### config.mk
export PLATFORM = ihp-sg13g2
export DESIGN_NAME = led_frame_arbiter_flat
export DESIGN_NICKNAME = d
export VERILOG_FILES = /design/src/rtl/led_frame_arbiter_if.sv /design/src/rtl/led_frame_arbiter.sv /design/src/flat_wrapper.sv
export SDC_FILE = /design/constraint.sdc
export NUM_CORES = 1
export LEC_CHECK = 0
export BUFFER_PORTS_ARGS = -buffer_cell sg13g2_buf_2
export CORE_MARGIN = 20
export CORE_UTILIZATION = 48
export CTS_BUF_LIST = sg13g2_buf_8 sg13g2_buf_16
export DETAILED_ROUTE_END_ITERATION = 7
export PLACE_DENSITY = 0.8
export SLEW_MARGIN = 20
export SYNTH_ARGS = -nofsm -noshare
export SYNTH_HDL_FRONTEND = slang
export SYNTH_SLANG_ARGS = --single-unit
### constraint.sdc
create_clock -name clk_i -period 1.3 [get_ports clk_i]
set_input_delay 0.13 -clock clk_i [delete_from_list [all_inputs] [get_ports clk_i]]
set_output_delay 0.13 -clock clk_i [all_outputs]
set_load 0.02 [all_outputs]
### src/rtl/led_frame_arbiter_if.sv
// Producer / RAM / LED-driver signal bundle around led_frame_arbiter.
// master drives requests and driver status; slave is the arbiter.
interface led_frame_arbiter_if #(
  parameter int unsigned ReqNum  = 2,
  parameter int unsigned AddrBit = 5
);
  logic [ReqNum-1:0]         req;
  logic [ReqNum-1:0]         gnt;
  logic [ReqNum-1:0]         wr_en;
  logic [ReqNum*AddrBit-1:0] wr_addr;
  logic [ReqNum*24-1:0]      wr_data;
  logic                      wr_ready;
  logic [ReqNum-1:0]         commit;
  logic [ReqNum-1:0]         ack;
  logic                      ram_wrclock;
  logic [AddrBit-1:0]        ram_wraddress;
  logic [23:0]               ram_data;
  logic                      update_request;
  logic                      update_done;
  logic                      timeout_err;

  modport master (
    output req, wr_en, wr_addr, wr_data, commit, update_done,
    input  gnt, wr_ready, ack, ram_wrclock, ram_wraddress, ram_data, update_request, timeout_err
  );

  modport slave (
    input  req, wr_en, wr_addr, wr_data, commit, update_done,
    output gnt, wr_ready, ack, ram_wrclock, ram_wraddress, ram_data, update_request, timeout_err
  );
endinterface

### src/rtl/led_frame_arbiter.sv
// Round-robin owner of the LED frame RAM write port and the strip refresh handshake.
// A granted producer writes a whole frame, commits, and is acked once the refresh ends.
module led_frame_arbiter #(
  parameter int unsigned ReqNum   = 2,
  parameter int unsigned LedNum   = 16,
  parameter int unsigned AddrBit  = $clog2(LedNum) + 1,
  parameter int unsigned UpdPulse = 11,
  parameter int unsigned Timeout  = 1000000
) (
  input logic                clk_i,
  input logic                rst_ni,
  led_frame_arbiter_if.slave bus_io
);
  localparam int unsigned OwnW   = (ReqNum > 1) ? $clog2(ReqNum) : 1;
  localparam int unsigned CntMax = (Timeout > UpdPulse) ? Timeout : UpdPulse;
  localparam int unsigned CntW   = $clog2(CntMax + 1);

  typedef enum logic [2:0] {
    StIdle, StGrant, StWrSetup, StWrHi, StWrLo, StUpdReq, StUpdWait, StRelease
  } state_e;

  state_e              state_q, state_d;
  logic [OwnW-1:0]     owner_q, owner_d;
  logic [OwnW-1:0]     last_q, last_d;
  logic [CntW-1:0]     cnt_q, cnt_d;
  logic                drop_q, drop_d;
  logic                do_ack_q, do_ack_d;
  logic [ReqNum-1:0]   gnt_q, gnt_d;
  logic [ReqNum-1:0]   ack_q, ack_d;
  logic                wrclk_q, wrclk_d;
  logic [AddrBit-1:0]  waddr_q, waddr_d;
  logic [23:0]         wdata_q, wdata_d;
  logic                upd_q, upd_d;
  logic                terr_q, terr_d;

  logic [AddrBit-1:0]  addr_arr [ReqNum];
  logic [23:0]         data_arr [ReqNum];
  logic                own_req, own_wr, own_commit;
  logic [AddrBit-1:0]  own_addr;
  logic [23:0]         own_data;
  logic                pick_valid;
  logic [OwnW-1:0]     pick, cand;

  for (genvar g = 0; g < ReqNum; g++) begin : gen_unpack
    assign addr_arr[g] = bus_io.wr_addr[g*AddrBit +: AddrBit];
    assign data_arr[g] = bus_io.wr_data[g*24 +: 24];
  end

  assign own_req    = bus_io.req[owner_q];
  assign own_wr     = bus_io.wr_en[owner_q];
  assign own_commit = bus_io.commit[owner_q];
  assign own_addr   = addr_arr[owner_q];
  assign own_data   = data_arr[owner_q];

  // Search starts just after the previous owner so every requester gets a turn.
  always_comb begin
    pick_valid = 1'b0;
    pick       = '0;
    cand       = '0;
    for (int unsigned i = 1; i <= ReqNum; i++) begin
      cand = OwnW'((32'(last_q) + i) % ReqNum);
      if (!pick_valid && bus_io.req[cand]) begin
        pick_valid = 1'b1;
        pick       = cand;
      end
    end
  end

  always_comb begin
    state_d  = state_q;
    owner_d  = owner_q;
    last_d   = last_q;
    cnt_d    = cnt_q;
    drop_d   = drop_q;
    do_ack_d = do_ack_q;
    gnt_d    = gnt_q;
    ack_d    = '0;
    wrclk_d  = wrclk_q;
    waddr_d  = waddr_q;
    wdata_d  = wdata_q;
    upd_d    = upd_q;
    terr_d   = terr_q;
    unique case (state_q)
      StIdle: begin
        if (pick_valid) begin
          gnt_d        = '0;
          gnt_d[pick]  = 1'b1;
          owner_d      = pick;
          do_ack_d     = 1'b0;
          state_d      = StGrant;
        end
      end
      StGrant: begin
        // A write beats a simultaneous commit; the owner re-asserts commit later.
        if (own_wr) begin
          state_d = StWrSetup;
          if (32'(own_addr) < LedNum) begin
            waddr_d = own_addr;
            wdata_d = own_data;
            drop_d  = 1'b0;
          end else begin
            drop_d  = 1'b1;
          end
        end else if (own_commit) begin
          cnt_d   = '0;
          upd_d   = 1'b1;
          state_d = StUpdReq;
        end else if (!own_req) begin
          state_d = StRelease;
        end
      end
      StWrSetup: begin
        if (!drop_q) wrclk_d = 1'b1;
        state_d = StWrHi;
      end
      StWrHi: begin
        wrclk_d = 1'b0;
        state_d = StWrLo;
      end
      StWrLo: state_d = StGrant;
      StUpdReq: begin
        if (cnt_q == CntW'(UpdPulse - 1)) begin
          upd_d   = 1'b0;
          cnt_d   = '0;
          state_d = StUpdWait;
        end else begin
          cnt_d = cnt_q + CntW'(1);
        end
      end
      StUpdWait: begin
        if (bus_io.update_done) begin
          do_ack_d = 1'b1;
          state_d  = StRelease;
        end else if (cnt_q == CntW'(Timeout - 1)) begin
          terr_d   = 1'b1;
          do_ack_d = 1'b1;
          state_d  = StRelease;
        end else begin
          cnt_d = cnt_q + CntW'(1);
        end
      end
      StRelease: begin
        gnt_d = '0;
        if (do_ack_q) ack_d[owner_q] = 1'b1;
        last_d  = owner_q;
        state_d = StIdle;
      end
      default: state_d = StIdle;
    endcase
  end

  always_ff @(posedge clk_i or negedge rst_ni) begin
    if (!rst_ni) begin
      state_q  <= StIdle;
      owner_q  <= '0;
      last_q   <= OwnW'(ReqNum - 1);
      cnt_q    <= '0;
      drop_q   <= 1'b0;
      do_ack_q <= 1'b0;
      gnt_q    <= '0;
      ack_q    <= '0;
      wrclk_q  <= 1'b0;
      waddr_q  <= '0;
      wdata_q  <= '0;
      upd_q    <= 1'b0;
      terr_q   <= 1'b0;
    end else begin
      state_q  <= state_d;
      owner_q  <= owner_d;
      last_q   <= last_d;
      cnt_q    <= cnt_d;
      drop_q   <= drop_d;
      do_ack_q <= do_ack_d;
      gnt_q    <= gnt_d;
      ack_q    <= ack_d;
      wrclk_q  <= wrclk_d;
      waddr_q  <= waddr_d;
      wdata_q  <= wdata_d;
      upd_q    <= upd_d;
      terr_q   <= terr_d;
    end
  end

  assign bus_io.gnt            = gnt_q;
  assign bus_io.ack            = ack_q;
  assign bus_io.wr_ready       = (state_q == StGrant);
  assign bus_io.ram_wrclock    = wrclk_q;
  assign bus_io.ram_wraddress  = waddr_q;
  assign bus_io.ram_data       = wdata_q;
  assign bus_io.update_request = upd_q;
  assign bus_io.timeout_err    = terr_q;
endmodule

### src/flat_wrapper.sv
// flat-port wrapper written by rule: the top's interface ports become plain ports
module led_frame_arbiter_flat 
#(
  parameter int unsigned ReqNum   = 2,
  parameter int unsigned LedNum   = 16,
  parameter int unsigned AddrBit  = $clog2(LedNum) + 1,
  parameter int unsigned UpdPulse = 11,
  parameter int unsigned Timeout  = 1000000
)
  (clk_i, rst_ni, bus_io_req, bus_io_wr_en, bus_io_wr_addr, bus_io_wr_data, bus_io_commit, bus_io_update_done, bus_io_gnt, bus_io_wr_ready, bus_io_ack, bus_io_ram_wrclock, bus_io_ram_wraddress, bus_io_ram_data, bus_io_update_request, bus_io_timeout_err);
  led_frame_arbiter_if #(.ReqNum(ReqNum), .AddrBit(AddrBit)) bus_io_i ();
  input logic clk_i;
  input logic rst_ni;
  input wire logic [$bits(bus_io_i.req)-1:0] bus_io_req;
  input wire logic [$bits(bus_io_i.wr_en)-1:0] bus_io_wr_en;
  input wire logic [$bits(bus_io_i.wr_addr)-1:0] bus_io_wr_addr;
  input wire logic [$bits(bus_io_i.wr_data)-1:0] bus_io_wr_data;
  input wire logic [$bits(bus_io_i.commit)-1:0] bus_io_commit;
  input wire logic [$bits(bus_io_i.update_done)-1:0] bus_io_update_done;
  output wire logic [$bits(bus_io_i.gnt)-1:0] bus_io_gnt;
  output wire logic [$bits(bus_io_i.wr_ready)-1:0] bus_io_wr_ready;
  output wire logic [$bits(bus_io_i.ack)-1:0] bus_io_ack;
  output wire logic [$bits(bus_io_i.ram_wrclock)-1:0] bus_io_ram_wrclock;
  output wire logic [$bits(bus_io_i.ram_wraddress)-1:0] bus_io_ram_wraddress;
  output wire logic [$bits(bus_io_i.ram_data)-1:0] bus_io_ram_data;
  output wire logic [$bits(bus_io_i.update_request)-1:0] bus_io_update_request;
  output wire logic [$bits(bus_io_i.timeout_err)-1:0] bus_io_timeout_err;
  assign bus_io_i.req = bus_io_req;
  assign bus_io_i.wr_en = bus_io_wr_en;
  assign bus_io_i.wr_addr = bus_io_wr_addr;
  assign bus_io_i.wr_data = bus_io_wr_data;
  assign bus_io_i.commit = bus_io_commit;
  assign bus_io_i.update_done = bus_io_update_done;
  assign bus_io_gnt = bus_io_i.gnt;
  assign bus_io_wr_ready = bus_io_i.wr_ready;
  assign bus_io_ack = bus_io_i.ack;
  assign bus_io_ram_wrclock = bus_io_i.ram_wrclock;
  assign bus_io_ram_wraddress = bus_io_i.ram_wraddress;
  assign bus_io_ram_data = bus_io_i.ram_data;
  assign bus_io_update_request = bus_io_i.update_request;
  assign bus_io_timeout_err = bus_io_i.timeout_err;
  led_frame_arbiter #(.ReqNum(ReqNum), .LedNum(LedNum), .AddrBit(AddrBit), .UpdPulse(UpdPulse), .Timeout(Timeout)) u_core (.clk_i(clk_i), .rst_ni(rst_ni), .bus_io(bus_io_i));
endmodule
### ihp-sg13g2_excerpts/config.mk
# Excerpt of ihp-sg13g2/config.mk
# A value set with ?= is a default, which the design's own settings replace.
export DONT_USE_CELLS += \
sg13g2_lgcp_1 \
sg13g2_sighold \
sg13g2_slgcp_1 \
sg13g2_dfrbp_2
export MIN_ROUTING_LAYER    ?= Metal2
export MAX_ROUTING_LAYER    ?= Metal5
### ihp-sg13g2_excerpts/tech.lef
# Excerpt of ihp-sg13g2/lef/sg13g2_tech.lef
LAYER Metal1
  TYPE ROUTING ;
  DIRECTION HORIZONTAL ;
  PITCH 0.42 ;
  WIDTH 0.16 ;
END Metal1
LAYER Metal2
  TYPE ROUTING ;
  DIRECTION VERTICAL ;
  PITCH 0.48 ;
  WIDTH 0.20 ;
END Metal2
LAYER Metal3
  TYPE ROUTING ;
  DIRECTION HORIZONTAL ;
  PITCH 0.42 ;
  WIDTH 0.20 ;
END Metal3
LAYER Metal4
  TYPE ROUTING ;
  DIRECTION VERTICAL ;
  PITCH 0.48 ;
  WIDTH 0.20 ;
END Metal4
LAYER Metal5
  TYPE ROUTING ;
  DIRECTION HORIZONTAL ;
  PITCH 0.42 ;
  WIDTH 0.20 ;
END Metal5
# Excerpt of ihp-sg13g2/lef/sg13g2_stdcell.lef
SITE CoreSite
  CLASS CORE ;
  SIZE 0.48 BY 3.78 ;
END CoreSite
### ihp-sg13g2_excerpts/setRC.tcl
# Excerpt of ihp-sg13g2/setRC.tcl
# kohm/um and pF/um, for estimates until the routed wires are extracted.
set_layer_rc -layer Metal2 -resistance 2.53519E-03 -capacitance 1.69121E-04
set_layer_rc -layer Metal3 -resistance 1.54329E-03 -capacitance 1.82832E-04
set_layer_rc -layer Metal4 -resistance 6.31424E-04 -capacitance 1.66454E-04
set_layer_rc -layer Metal5 -resistance 6.84051E-04 -capacitance 8.57431E-05
set_wire_rc -signal -resistance 2.07259E-03 -capacitance 1.73072E-04
set_wire_rc -clock -resistance 2.48603E-03 -capacitance 1.44812E-04
### ihp-sg13g2_excerpts/cells.lib
/* Parts of the Liberty data used for synthesis and timing (excerpt, values as in the source). It
   holds, for a selection of cell families, the type with the most total area after synthesis of run
   1. It also covers part of the worst setup path after synthesis of run 1. Delay tables are given
   for some arcs of that path. Where several tables fit an arc's edges, the slowest sets its delay;
   tables that set no delay on this path are left out. The other tables are samples, cut to their
   first index points. Other cells, attributes and tables are omitted. */
/* ihp-sg13g2/lib/sg13g2_stdcell_typ_1p20V_25C.lib */
library (sg13g2_stdcell_typ_1p20V_25C) {
  delay_model : table_lookup;
  capacitive_load_unit (1,pf);
  leakage_power_unit : "1pW";
  time_unit : "1ns";
  voltage_unit : "1V";
  nom_temperature : 25;
  nom_voltage : 1.2;
  operating_conditions (sg13g2_stdcell_typ_1p20V_25C) {
    process : 1;
    temperature : 25;
    voltage : 1.2;
  }
  lu_table_template (TIMING_DELAY_7x7ds1) {
    variable_1 : input_net_transition;
    variable_2 : total_output_net_capacitance;
  }
  power_lut_template (passive_POWER_7x1ds1) {
    variable_1 : input_transition_time;
  }
  cell (sg13g2_a21oi_1) {
    area : 9.072;
    cell_leakage_power : 114.477;
    pin (Y) {
      direction : "output";
      function : "!((A1*A2)+B1)";
      max_capacitance : 0.3;
    }
    pin (A1) {
      direction : "input";
      capacitance : 0.00301392;
    }
    pin (A2) {
      direction : "input";
      capacitance : 0.00304949;
    }
    pin (B1) {
      direction : "input";
      capacitance : 0.00287829;
    }
  }
  cell (sg13g2_a22oi_1) {
    area : 10.8486;
    pin (Y) {
      direction : "output";
      function : "!((A1*A2)+(B1*B2))";
      max_capacitance : 0.3;
      timing () {
        related_pin : "B1";
        timing_sense : negative_unate;
        timing_type : combinational;
        when : "(A1 * !A2)";
        cell_fall (TIMING_DELAY_7x7ds1) {
          index_1 ("0.0186, 0.0966, 0.174, 0.3294, 0.6408, 1.263, 2.5074");
          index_2 ("0.001, 0.0234, 0.039, 0.0648, 0.108, 0.18, 0.3");
          values ( \
            "0.0392895, 0.132523, 0.196442, 0.30198, 0.478713, 0.772767, 1.26256", \
            "0.0650739, 0.169775, 0.234439, 0.340291, 0.517098, 0.811561, 1.30114", \
            "0.0807496, 0.201356, 0.269038, 0.376183, 0.553323, 0.847641, 1.33809", \
            "0.101953, 0.253105, 0.329126, 0.443632, 0.624518, 0.919581, 1.40981", \
            "0.129183, 0.333669, 0.427206, 0.559187, 0.756708, 1.06264, 1.55541", \
            "0.164868, 0.452975, 0.575339, 0.742205, 0.976654, 1.3183, 1.8381", \
            "0.213162, 0.613124, 0.787726, 1.0131, 1.31454, 1.73101, 2.32556" \
          );
        }
      }
    }
    pin (A1) {
      direction : "input";
      capacitance : 0.00310361;
    }
    pin (A2) {
      direction : "input";
      capacitance : 0.00309569;
    }
    pin (B1) {
      direction : "input";
      capacitance : 0.00303787;
    }
    pin (B2) {
      direction : "input";
      capacitance : 0.00301539;
    }
  }
  cell (sg13g2_and2_1) {
    area : 9.072;
    cell_leakage_power : 137.61;
    pin (X) {
      direction : "output";
      function : "(A*B)";
      max_capacitance : 0.3;
    }
    pin (A) {
      direction : "input";
      capacitance : 0.00254256;
    }
    pin (B) {
      direction : "input";
      capacitance : 0.00253612;
    }
  }
  cell (sg13g2_buf_4) {
    area : 14.5152;
    pin (X) {
      direction : "output";
      function : "A";
      max_capacitance : 1.2;
      timing () {
        related_pin : "A";
        timing_sense : positive_unate;
        timing_type : combinational;
        cell_fall (TIMING_DELAY_7x7ds1) {
          index_1 ("0.0186, 0.0966, 0.174, 0.3294, 0.6408, 1.263, 2.5074");
          index_2 ("0.001, 0.0936, 0.156, 0.2592, 0.432, 0.72, 1.2");
          values ( \
            "0.0624446, 0.126646, 0.162059, 0.219971, 0.3164, 0.47678, 0.744084", \
            "0.0998451, 0.165055, 0.200625, 0.258456, 0.354944, 0.515315, 0.782426", \
            "0.124525, 0.191821, 0.227359, 0.285247, 0.381483, 0.541902, 0.809068", \
            "0.159644, 0.231784, 0.267445, 0.325087, 0.421314, 0.581694, 0.848629", \
            "0.206049, 0.287523, 0.324136, 0.381138, 0.476863, 0.636349, 0.903047", \
            "0.260422, 0.356317, 0.393672, 0.451581, 0.546171, 0.704788, 0.970741", \
            "0.316414, 0.433542, 0.476436, 0.536923, 0.632485, 0.792146, 1.05667" \
          );
        }
      }
    }
    pin (A) {
      direction : "input";
      capacitance : 0.00370215;
    }
  }
  cell (sg13g2_dfrbpq_1) {
    area : 48.9888;
    cell_leakage_power : 510.516;
    pin (Q) {
      direction : "output";
      function : "IQ";
      max_capacitance : 0.3;
    }
    pin (CLK) {
      direction : "input";
      capacitance : 0.00276968;
      internal_power () {
        rise_power (passive_POWER_7x1ds1) {
          index_1 ("0.0186, 0.0966");
          values ( \
            "0.0110468, 0.0106605" \
          );
        }
      }
    }
    pin (D) {
      direction : "input";
      capacitance : 0.00141962;
    }
    pin (RESET_B) {
      direction : "input";
      capacitance : 0.00508666;
    }
    ff (IQ,IQN) {
      clear : "RESET_B'";
      clocked_on : "CLK";
      next_state : "D";
    }
  }
  cell (sg13g2_nand2_1) {
    area : 7.2576;
    cell_leakage_power : 81.2456;
    pin (Y) {
      direction : "output";
      function : "!(A*B)";
      max_capacitance : 0.3;
    }
    pin (A) {
      direction : "input";
      capacitance : 0.00288593;
    }
    pin (B) {
      direction : "input";
      capacitance : 0.00297812;
    }
  }
  cell (sg13g2_nor4_1) {
    area : 10.8864;
    pin (Y) {
      direction : "output";
      function : "!(A+B+C+D)";
      max_capacitance : 0.3;
      timing () {
        related_pin : "B";
        timing_sense : negative_unate;
        timing_type : combinational;
        cell_rise (TIMING_DELAY_7x7ds1) {
          index_1 ("0.0186, 0.0966, 0.174, 0.3294, 0.6408, 1.263, 2.5074");
          index_2 ("0.001, 0.0234, 0.039, 0.0648, 0.108, 0.18, 0.3");
          values ( \
            "0.110973, 0.377816, 0.561058, 0.863887, 1.37066, 2.21586, 3.62286", \
            "0.136035, 0.404107, 0.587948, 0.891238, 1.39861, 2.24406, 3.65119", \
            "0.152795, 0.425111, 0.609337, 0.912966, 1.42021, 2.26533, 3.6744", \
            "0.176436, 0.465207, 0.650311, 0.954239, 1.46609, 2.30749, 3.71512", \
            "0.20601, 0.536736, 0.730395, 1.03846, 1.54689, 2.39279, 3.80151", \
            "0.242056, 0.649116, 0.865109, 1.19216, 1.71385, 2.56176, 3.97013", \
            "0.303205, 0.820733, 1.07775, 1.44935, 2.01475, 2.89457, 4.31428" \
          );
        }
      }
    }
    pin (A) {
      direction : "input";
      capacitance : 0.00298675;
    }
    pin (B) {
      direction : "input";
      capacitance : 0.003003;
    }
    pin (C) {
      direction : "input";
      capacitance : 0.00297233;
    }
    pin (D) {
      direction : "input";
      capacitance : 0.00283259;
    }
  }
  cell (sg13g2_o21ai_1) {
    area : 9.072;
    cell_leakage_power : 126.64;
    pin (Y) {
      direction : "output";
      function : "!((A1+A2)*B1)";
      max_capacitance : 0.3;
    }
    pin (A1) {
      direction : "input";
      capacitance : 0.00337155;
    }
    pin (A2) {
      direction : "input";
      capacitance : 0.0033406;
    }
    pin (B1) {
      direction : "input";
      capacitance : 0.00320963;
    }
  }
}
# After elaboration in Yosys (flattened, before gate mapping)
# Cells that the tools add are included.
# classes
bitwise,2
reduce_logical,20
n_mux,53
n_eq_ne,18
n_addsub,3
n_lt_le_gt_ge,8
# op_table
cell,n
20-bit 2-to-1 mux,5
24-bit 2-to-1 mux,3
20-bit case mux with 3 select lines,1
1-bit 2-to-1 mux,24
3-bit case mux with 8 select lines,1
3-bit 2-to-1 mux,7
20-bit by 1-bit adder with 20-bit output (second input constant),1
20-bit equality test (second input constant),1
20-bit by 4-bit equality test with 1-bit output (second input constant),1
5-bit 2-to-1 mux,3
3-bit equality test (second input constant),4
3-bit AND reduction,3
1-bit by 2-bit less-than comparator with 1-bit output (second input constant),4
2-bit inequality test (second input constant),4
2-bit AND reduction,4
4-bit AND reduction,2
2-bit nonzero test,4
3-bit by 2-bit equality test with 1-bit output (second input constant),2
2-bit 2-to-1 mux,3
2-bit by 1-bit inequality test with 1-bit output (second input constant),3
1-bit case mux with 2 select lines,3
5-bit less-than comparator (second input constant),1
5-bit AND reduction,1
4-bit inequality test (second input constant),1
13 further kinds,18
# totals
word_cells,117
regBits,63
output_inout_bits,37
in_bits,67

# Logic depth before layout (Yosys ltp)
# Gate-level depths: netlist of run 1.
# logic_depth
depth_word,13
mapped_depth,9
mapped_depth_nobuf,6

# Worst setup path before layout of run 1
# OpenSTA, ideal clock, no wires.
# synth_path
kind,reg2reg
startpoint,register u_core.state_q[1]
endpoint,register u_core.cnt_q[17]
required_ns,1.176
path_stages_with_launch,10
path_buffers,3
path_slack_ns,0.101
setup_ns,0.124
arrival_ns,1.075
period_less_slack_ns,1.199
cell_sequence,dfrbpq_1 buf_8 nand3b_1 nor4_1 a22oi_1 buf_4 buf_8 nor3_1 xnor2_1 nor2_1
# synth_between
elab_chain_cells,3
word_cells_on_any_way,10
cone_classes,eq/ne (7); mux (1); reduce/logical (2)
# synth_lines
item,line_no,text
start: declaration,led_frame_arbiter.sv:22,"state_e state_q, state_d;"
start signal: assignment,led_frame_arbiter.sv:154,state_q <= StIdle;
start signal: assignment,led_frame_arbiter.sv:168,state_q <= state_d;
3-bit equality test / 3-bit by 1-bit equality test with 1-bit output (equally long branches),led_frame_arbiter.sv:83,unique case (state_q)
"2-bit inequality test (no source line), or another cell as far along",-,
5-bit AND reduction (no source line),-,
end signal: assignment,led_frame_arbiter.sv:171,cnt_q <= cnt_d;
end: declaration,led_frame_arbiter.sv:25,"logic [CntW-1:0] cnt_q, cnt_d;"
# Parallel ways exist; a longest one is shown, timed or not.
# A chain may end at the register's enable or synchronous reset.

# Worst setup path in the final report of run 1
# layout_path
startpoint,register u_core.cnt_q[8]
endpoint,register u_core.cnt_q[15]
# layout_between
elab_chain_cells,4
word_cells_on_any_way,9
cone_classes,add/sub (1); eq/ne (3); mux (4); reduce/logical (1)
# layout_lines
item,line_no,text
20-bit by 1-bit adder with 20-bit output,"led_frame_arbiter.sv:127, led_frame_arbiter.sv:139",
20-bit 2-to-1 mux,led_frame_arbiter.sv:134,end else if (cnt_q == CntW'(Timeout - 1)) begin
20-bit 2-to-1 mux,led_frame_arbiter.sv:131,if (bus_io.update_done) begin
20-bit case mux with 3 select lines,led_frame_arbiter.sv:83,
# Parallel ways exist; a longest one is shown, timed or not. The select of a mux whose other input is x is not followed.

# Use of the excerpt's cells after synthesis of run 1
# synth_cell_usage
lib_cell,n,area_um2
dfrbpq_1,63,3086.3
o21ai_1,50,453.6
a21oi_1,40,362.9
nand2_1,44,319.3
and2_1,34,308.4
nor4_1,7,76.2
a22oi_1,5,54.2
buf_4,2,29.0
other types (20),134,1279.2
all cells,379,5969.2

# Slew, load and delay along the worst setup path after synthesis of run 1
# OpenSTA, ideal clock, no wires.
# synth_launch
kind,reg2reg
launch_clk_at_ns,0.0000
# synth_arcs
lib_cell,pins,edge_in_out,input_transition_ns,output_load_pF,arc_delay_ns
dfrbpq_1,CLK->Q,rise->rise,0.0000,0.0087,0.1698
buf_8,A->X,rise->rise,0.0467,0.0273,0.0798
nand3b_1,C->Y,rise->fall,0.0283,0.0117,0.1286
nor4_1,B->Y,fall->rise,0.1256,0.0032,0.1685
a22oi_1,B1->Y,rise->fall,0.1267,0.0036,0.0838
buf_4,A->X,fall->fall,0.0664,0.0235,0.1011
buf_8,A->X,fall->fall,0.0342,0.0313,0.0811
nor3_1,B->Y,fall->rise,0.0277,0.0051,0.1108
xnor2_1,B->Y,rise->rise,0.1238,0.0030,0.1139
nor2_1,B->Y,rise->fall,0.0724,0.0014,0.0379
# synth_path_end
arrival_ns,1.0754
required_ns,1.1762
path_slack_ns,0.1009

==> metrics.txt, run 1 <==
vias in the first global route 3207; Cells after Synth 379; antenna cell count 0; Final TNS setup -0.0157 ns; wire per inst 24.4 um; H-tree depth 4; internal power 6160 uW; critical path class flip-flop to flip-flop; Core Util, Final 0.684; Switching Fraction 0.263; via count 3145; CTS Buffer Depth 2; HP Class input pin to async pin; first drt pass iteration count 4; largest cells by area after synthesis dfrbpq_1 52%, o21ai_1 7.6%, a21oi_1 6.1%; drt drc 0; clock share of power 0.299; CTS tree done; Fin. Hold Viols 0; fin crit period 1.32 ns; fin crit share 1.01; min setup slack post-route -0.0157 ns; max-slew violation count 0; P_leak 0.286 uW; Post-DP HPWL 10.6 mm; Comb pwr share 0.264; Mapped Area 5970 um^2; register area share after synthesis 0.517; critical path required time 1.47 ns; Metal3 WL post-DR 5.68 mm; # IOs 104; Hold WS 0.0410 ns; crit-path max FO 5; row cnt 28; gr usage total 0.0795; total gr overflow 0; Least-Margin Pin Slew 0.246 ns; Unique masters post-synth 28; CTS buffer count 17; wire length on Metal2 7.25 mm; clk slew on worst S/H paths 0.03 ns; Routed Antenna Nets 0; syn_nets 446; DR vias/cell 5.75; Largest stage delay, worst path 0.27 ns; max-fanout violation count 1; Metal4 wire length 440 um; failing checks fanout limit, setup timing; clock skew 0.00214 ns; Starting DRT DRC Count 191; crit path max-delay cell type nand3_1; crit-path cells nand4_1 > nor3_2 > nand3_1 > buf_2 > nor4_1 > or2_1; area delta synth->final 34.5%; hold buffers post-CTS 0; port bufs 103; first-pass GRT wire length 20.8 mm; startpoint types flip-flop; outcome finished with violations; Routed WL 13.4 mm; Filler cells 590; initial antenna violation count 0; Critical Path AT 1.49 ns; width of the die 152 um; Slew headroom 0.902; area of the core 11700 um^2; peak supply drop 0.0120 V; top cell type's share of synthesized area 0.517; Power per Cell Area 1040 nW/um^2; highest clock rate 760 MHz; final instance area 8030 um^2; nets 615; die area 23000 um^2; Final setup violation count 1; area leader, netlist dfrbpq_1; Final GP Congestion 0.595; synthesized area per cell 15.8 um^2; Die H 152 um; initial core utilization 0.509; Synth Warn # 1; sequential power share 0.437; CTS root buf buf_8; Synth Flop Type dfrbpq_1; Clk Latency, worst-skew pair 0.29 ns; Max Cap Viol 0; sw power 2200 uW; RSZ-0062 raised after global routing yes; FF+latch count, synth 63; share of cells above drive strength 1 0.280; Cell Area, Placed 7110 um^2; Worst setup EP type flip-flop; num tapcells 0; largest net degree at the start of global routing 17; TritonCTS Sinks 63
area by class of cell:
class | instances | area (um^2) | area share
Clock buffer | 17 | 749 | 0.0933
Inverter | 13 | 70.8 | 0.00881
Timing Repair Buffer | 172 | 1460 | 0.181
Multi-Input combinational cell | 281 | 2650 | 0.330
Sequential cell | 63 | 3100 | 0.386
Clock inverter | 1 | 5.44 | 0.000678
flip-flops by register name, summed over array words and instances (netlist names):
name                          cells
u_core.drop_q                     1
u_core.bus_io.update_request      1
u_core.last_q                     1
u_core.owner_q                    1
u_core.bus_io.gnt                 2
u_core.bus_io.ram_wrclock         1
u_core.bus_io.timeout_err         1
u_core.bus_io.ram_data           24
u_core.cnt_q                     20
u_core.bus_io.ram_wraddress       5
u_core.bus_io.ack                 2
u_core.state_q                    3
u_core.do_ack_q                   1
cell families after synthesis:
kind of cell,count (synthesis),synth area share
AO/OA/AOI/OAI,99,0.155
XOR/XNOR,13,0.0316
buffers and inverters,35,0.0505
flip-flops,63,0.517
AND/OR/NAND/NOR,169,0.246
placed cells by master, fill, tap and decap left out:
| cell type | synthesis | final |
|---|---|---|
| nand2b_1 | 8 | 8 |
| buf_16 | 0 | 16 |
| nor2b_1 | 7 | 7 |
| nand2_2 | 0 | 1 |
| xnor2_1 | 13 | 13 |
| and3_1 | 1 | 1 |
| nand3b_1 | 4 | 4 |
| a22oi_1 | 5 | 5 |
| nand2_1 | 44 | 43 |
| buf_2 | 4 | 115 |
| buf_1 | 13 | 57 |
| or2_1 | 5 | 5 |
| a21oi_2 | 0 | 1 |
| nor2_1 | 35 | 33 |
| a221oi_1 | 1 | 1 |
| a21o_1 | 3 | 3 |
| nor4_1 | 7 | 4 |
| nor2_2 | 0 | 2 |
| and2_1 | 34 | 33 |
| and4_1 | 1 | 1 |
| or3_1 | 1 | 1 |
| dfrbpq_2 | 0 | 8 |
| nand4_1 | 4 | 4 |
| buf_8 | 3 | 1 |
| a21oi_1 | 40 | 39 |
| inv_1 | 13 | 14 |
| nor3_2 | 1 | 3 |
| nor3_1 | 10 | 8 |
| nand3_1 | 5 | 5 |
| and2_2 | 0 | 1 |
| dfrbpq_1 | 63 | 55 |
| nor4_2 | 2 | 5 |
| o21ai_1 | 50 | 50 |
power by group through the flow:
| stage | logic, uW | registers (uW) | clock network (uW) |
|---|---|---|---|
| 2_1_floorplan | 1170 | 3860 | 0 |
| 3_3_place_gp | 2110 | 3640 | 0 |
| 3_5_place_dp | 2170 | 3660 | 0 |
| 4_1_cts | 2190 | 3640 | 2530 |
| 5_1_grt | 2450 | 3700 | 2600 |
| 6_report | 2200 | 3650 | 2500 |
metrics by stage:
stage	power (uW)	cells	setup slack [ns]
after global routing	8760	547	-0.0880
after floorplan	5030	379	0.101
final	8360	547	-0.0157
after detailed placement	5830	519	-0.119
after CTS	8360	540	0.00883
after global placement	5760	519	0.0169
metal layers:
layer	global-route usage	up-vias	part of all wire
Metal5	0	-	0
Metal2	0.206	1398	0.54
Metal1	-	1669	-
Metal4	0	0	0.033
Metal3	0.122	78	0.42
worst max-delay path, delay by kind of cell, from the launching register on:
family / cells / cell delay (ns)
AND/OR/NAND/NOR: 5 / 0.84
flip-flops: 1 / 0.21
buffers and inverters: 1 / 0.15
synthesized netlist by cell type (5+ instances only):
cell      count
a22oi_1       5
xnor2_1      13
o21ai_1      50
dfrbpq_1     63
nor2_1       35
inv_1        13
nand2_1      44
buf_1        13
nand3_1       5
nor3_1       10
nor2b_1       7
a21oi_1      40
nor4_1        7
or2_1         5
and2_1       34
nand2b_1      8
what timing repair did:
action | 4_1_cts | 5_1_grt
setup buffers | 3 | 7
endpoints found under the setup margin | 13 | 41
pin swaps | 2 | 11
gates cloned | 0 | 0
resized for setup | 2 | 21
path summary, 6_finish.rpt:
path,startpoint,endpoint,slack (ns),depth (start not counted)
max,u_core.cnt_q[8],u_core.cnt_q[15],-0.02,6
min,rst_ni,u_core.bus_io.ram_data[23],0.04,1
max reg2reg,u_core.cnt_q[8],u_core.cnt_q[15],-0.02,6
min reg2reg,u_core.bus_io.ram_wraddress[4],u_core.bus_io.ram_wraddress[4],0.27,1
max in group asynchronous,rst_ni,u_core.bus_io.ram_data[4],0.79,3
min in group clk_i,bus_io_wr_data[7],u_core.bus_io.ram_data[7],0.06,3
(Power assumes the default switching activity.)
==> inputs of run 2 (changes only) <==
--- a/config.mk
+++ b/config.mk
@@ -5,12 +5,14 @@
 export SDC_FILE = /design/constraint.sdc
 export NUM_CORES = 1
 export LEC_CHECK = 0
+export ABC_AREA = 1
 export BUFFER_PORTS_ARGS = -buffer_cell sg13g2_buf_2
+export CORE_ASPECT_RATIO = 1.1
 export CORE_MARGIN = 20
-export CORE_UTILIZATION = 48
+export CORE_UTILIZATION = 47
 export CTS_BUF_LIST = sg13g2_buf_8 sg13g2_buf_16
 export DETAILED_ROUTE_END_ITERATION = 7
-export PLACE_DENSITY = 0.8
+export PLACE_DENSITY = 0.79
 export SLEW_MARGIN = 20
 export SYNTH_ARGS = -nofsm -noshare
 export SYNTH_HDL_FRONTEND = slang
==> run 2 against run 1 <==
  * The flow still finishes with violations (fanout limit, setup timing)
  * Sequential share of layout area decreased by 2.0 points
  * Synthesized area decreased by 2.9%
  * Setup slack got worse by 0.048 ns
  * Final cell count increased by 8.4%
  * Utilization increased by 2.3 points
  * First-iteration DRC count increased by 13%
  * Largest cell class unchanged
==> metrics.txt, run 2 <==
Fin. Hold Viols 0 (unchanged); syn_nets 452 (+1.3%); H-tree depth 4 (unchanged); most common cell in the synthesized netlist dfrbpq_1; area delta synth->final 46.0%; outcome finished with violations; Critical Path AT 1.53 ns (+0.04 ns); Filler cells 565 (-4.2%); width of the die 146 um (-3.7%); crit-path cells inv_2 > nor2_2 > nand2_1 > nor2_2 > nand2_1 > nand2_2 > nand3_1 > nor3_2 > nand3_1 > nor2b_1 > nor2b_1 > nor2_2; nets 661 (+7.5%); most frequent cells in the layout 116 x buf_2, 77 x buf_1, 54 x dfrbpq_1, 50 x nor2_1, 41 x o21ai_1; most common cell after layout, fill and taps aside buf_2; highest clock rate 733 MHz (-3.5%); DP Worst Slack -0.0959 ns (+0.0232 ns); Switching Fraction 0.141 (-0.121); total gr overflow 0 (unchanged); P_leak 0.290 uW (+1.6%); wire per inst 24.2 um (-1.2%); clk slew on worst S/H paths 0.03 ns (about the same); critical path class flip-flop to flip-flop; die area 22800 um^2 (-0.54%); internal power 4480 uW (-27%); Slew headroom 0.888 (-0.0141); TritonCTS Sinks 63 (unchanged); first drt pass iteration count 4 (unchanged); register area share after synthesis 0.532 (+0.0152); initial antenna violation count 0 (unchanged); Comb pwr share 0.027 (-0.237); port bufs 103 (unchanged); Largest stage delay, worst path 0.21 ns (-0.06 ns); sw power 738 uW (-66%); Post-DP HPWL 10.8 mm (+2.3%); area of the core 12000 um^2 (+2.0%); Power per Cell Area 617 nW/um^2 (-41%); Mapped Area 5800 um^2 (-2.9%); cell mode on critical path nor2_2; fin crit share 1.05 (+0.0366); share of cells above drive strength 1 0.339 (+0.0592); fin crit period 1.36 ns (+0.0476 ns); crit-path max FO 6 (+1); Cells after Synth 385 (+1.6%); worst hold start bus_io_wr_data[40]; Clk Latency, worst-skew pair 0.29 ns (about the same); clock share of power 0.482 (+0.183); Starting DRT DRC Count 215 (+13%); Final setup violation count 6 (+5); Core Util, Final 0.707 (+0.0227); # IOs 104 (unchanged); num tapcells 0 (unchanged); Synth Warn # 1 (unchanged); CP top delay family simple AND/OR/NAND/NOR gates; largest net degree at the start of global routing 17 (unchanged); first-pass GRT wire length 22.1 mm (+6.3%); area leader, netlist dfrbpq_1; failing checks fanout limit, setup timing; max FFs per register 24 (unchanged); Synth top cells by count 63 x dfrbpq_1, 59 x nor2_1, 42 x a21oi_1; CTS buffer count 17 (unchanged); critical path required time 1.47 ns (about the same); CTS root buf buf_8; Cell Area, Placed 7250 um^2 (+2.0%); synthesized area per cell 15.1 um^2 (-4.4%); antenna cell count 0 (unchanged); initial core utilization 0.484 (-0.0244); max-slew violation count 0 (unchanged); reg2reg start u_core.state_q[1]; Bufs and invs on worst path 1 (unchanged); peak supply drop 0.00607 V (-49%); DR vias/cell 5.72 (-0.45%); final instance area 8470 um^2 (+5.4%); Routed WL 14.3 mm (+7.1%); drt drc 0 (unchanged); CTS Buffer Depth 2 (unchanged); crit path max-delay cell type dfrbpq_2; Least-Margin Pin Slew 0.282 ns (+0.0354 ns); Max Cap Viol 0 (unchanged); Setup crit start u_core.state_q[1]; FF+latch count, synth 63 (unchanged); Hold WS 0.0671 ns (+0.0261 ns); Unique masters post-synth 25 (-11%); HP Class input pin to flip-flop; CTS tree done; Final GP Congestion 0.572 (-3.9%); Pwr Total 5220 uW (-38%); row cnt 30 (+7.1%); Worst setup EP type flip-flop; hold buffers post-CTS 0 (unchanged); vias in the first global route 3316 (+3.4%); Routed Antenna Nets 0 (unchanged); top cell type's share of synthesized area 0.532 (+0.0152); Die H 156 um (+3.3%); RSZ-0062 raised after global routing yes; gr usage total 0.0863 (+0.00687); startpoint types flip-flop; largest cells by area after synthesis dfrbpq_1 53%, nor2_1 7.4%, a21oi_1 6.6%; Synth Flop Type dfrbpq_1; min setup slack post-route -0.0633 ns (-0.0476 ns); sequential power share 0.490 (+0.053); via count 3394 (+7.9%); max-fanout violation count 1 (unchanged); clock skew 0.00501 ns (+0.00288 ns)
-- run 2: final timing paths --
check | to | slack (ns) | cells past startpoint
min reg2reg | u_core.bus_io.ram_wraddress[4] | 0.28 | 1
max | u_core.cnt_q[19] | -0.06 | 12
max in group asynchronous | u_core.bus_io.ram_data[2] | 0.76 | 3
min in group asynchronous | u_core.cnt_q[17] | 0.10 | 1
min | u_core.bus_io.ram_data[16] | 0.07 | 3
max reg2reg | u_core.cnt_q[19] | -0.06 | 12
-- run 2: cell families (layout without fill, tap and decap cells) --
| logic type | count (synthesis) | count (layout) | synth area share |
|---|---|---|---|
| AND/OR/NAND/NOR | 178 | 178 | 0.260 |
| AO/OA/AOI/OAI | 89 | 89 | 0.142 |
| flip-flops | 63 | 63 | 0.532 |
| buffers and inverters | 55 | 263 | 0.0657 |
-- run 2: power by group through the flow --
stage	sequential, uW	clock (uW)	combinational [uW]
4_1_cts	2560	2540	144
5_1_grt	2560	2630	156
3_3_place_gp	2580	0	135
3_5_place_dp	2580	0	138
6_report	2560	2520	143
2_1_floorplan	2580	0	34.1
-- run 2: worst register-to-register path, stage by stage, from the launching register on --
cell and delay [ns]:
dfrbpq_2 0.21, inv_2 0.05, nor2_2 0.07, nand2_1 0.10, nor2_2 0.09, nand2_1 0.09, nand2_2 0.07, nand3_1 0.11
nor3_2 0.12, nand3_1 0.15, nor2b_1 0.09, nor2b_1 0.05, nor2_2 0.05
-- run 2: layer usage --
metal	wire [um]	share of wire	track usage
Metal2	7840	0.55	0.236
Metal3	5910	0.41	0.124
Metal4	574	0.040	0.00124
Metal5	0	0	0
-- run 2: final cells by class --
type                    instances  area [um^2]  area share
repair buffers                205         1900       0.224
flip-flops and latches         63         3100       0.366
clock buffers                  17          749      0.0885
multi-input cells             267         2460       0.290
clock inverters                 1         5.44    0.000643
inverters                      40          254      0.0300
-- run 2: what timing repair did --
action | in CTS | in global routing
setup buffers | 24 | 7
endpoints found under the setup margin | 26 | 38
gates resized for setup | 17 | 50
pin swaps | 3 | 20
-- run 2: per-stage QoR --
| step | std cells | setup TNS [ns] |
|---|---|---|
| 2_1_floorplan | 385 | 0 |
| 3_3_place_gp | 552 | -0.0177 |
| 3_5_place_dp | 554 | -1.09 |
| 4_1_cts | 596 | -0.0495 |
| 5_1_grt | 593 | -2.04 |
| 6_report | 593 | -0.217 |
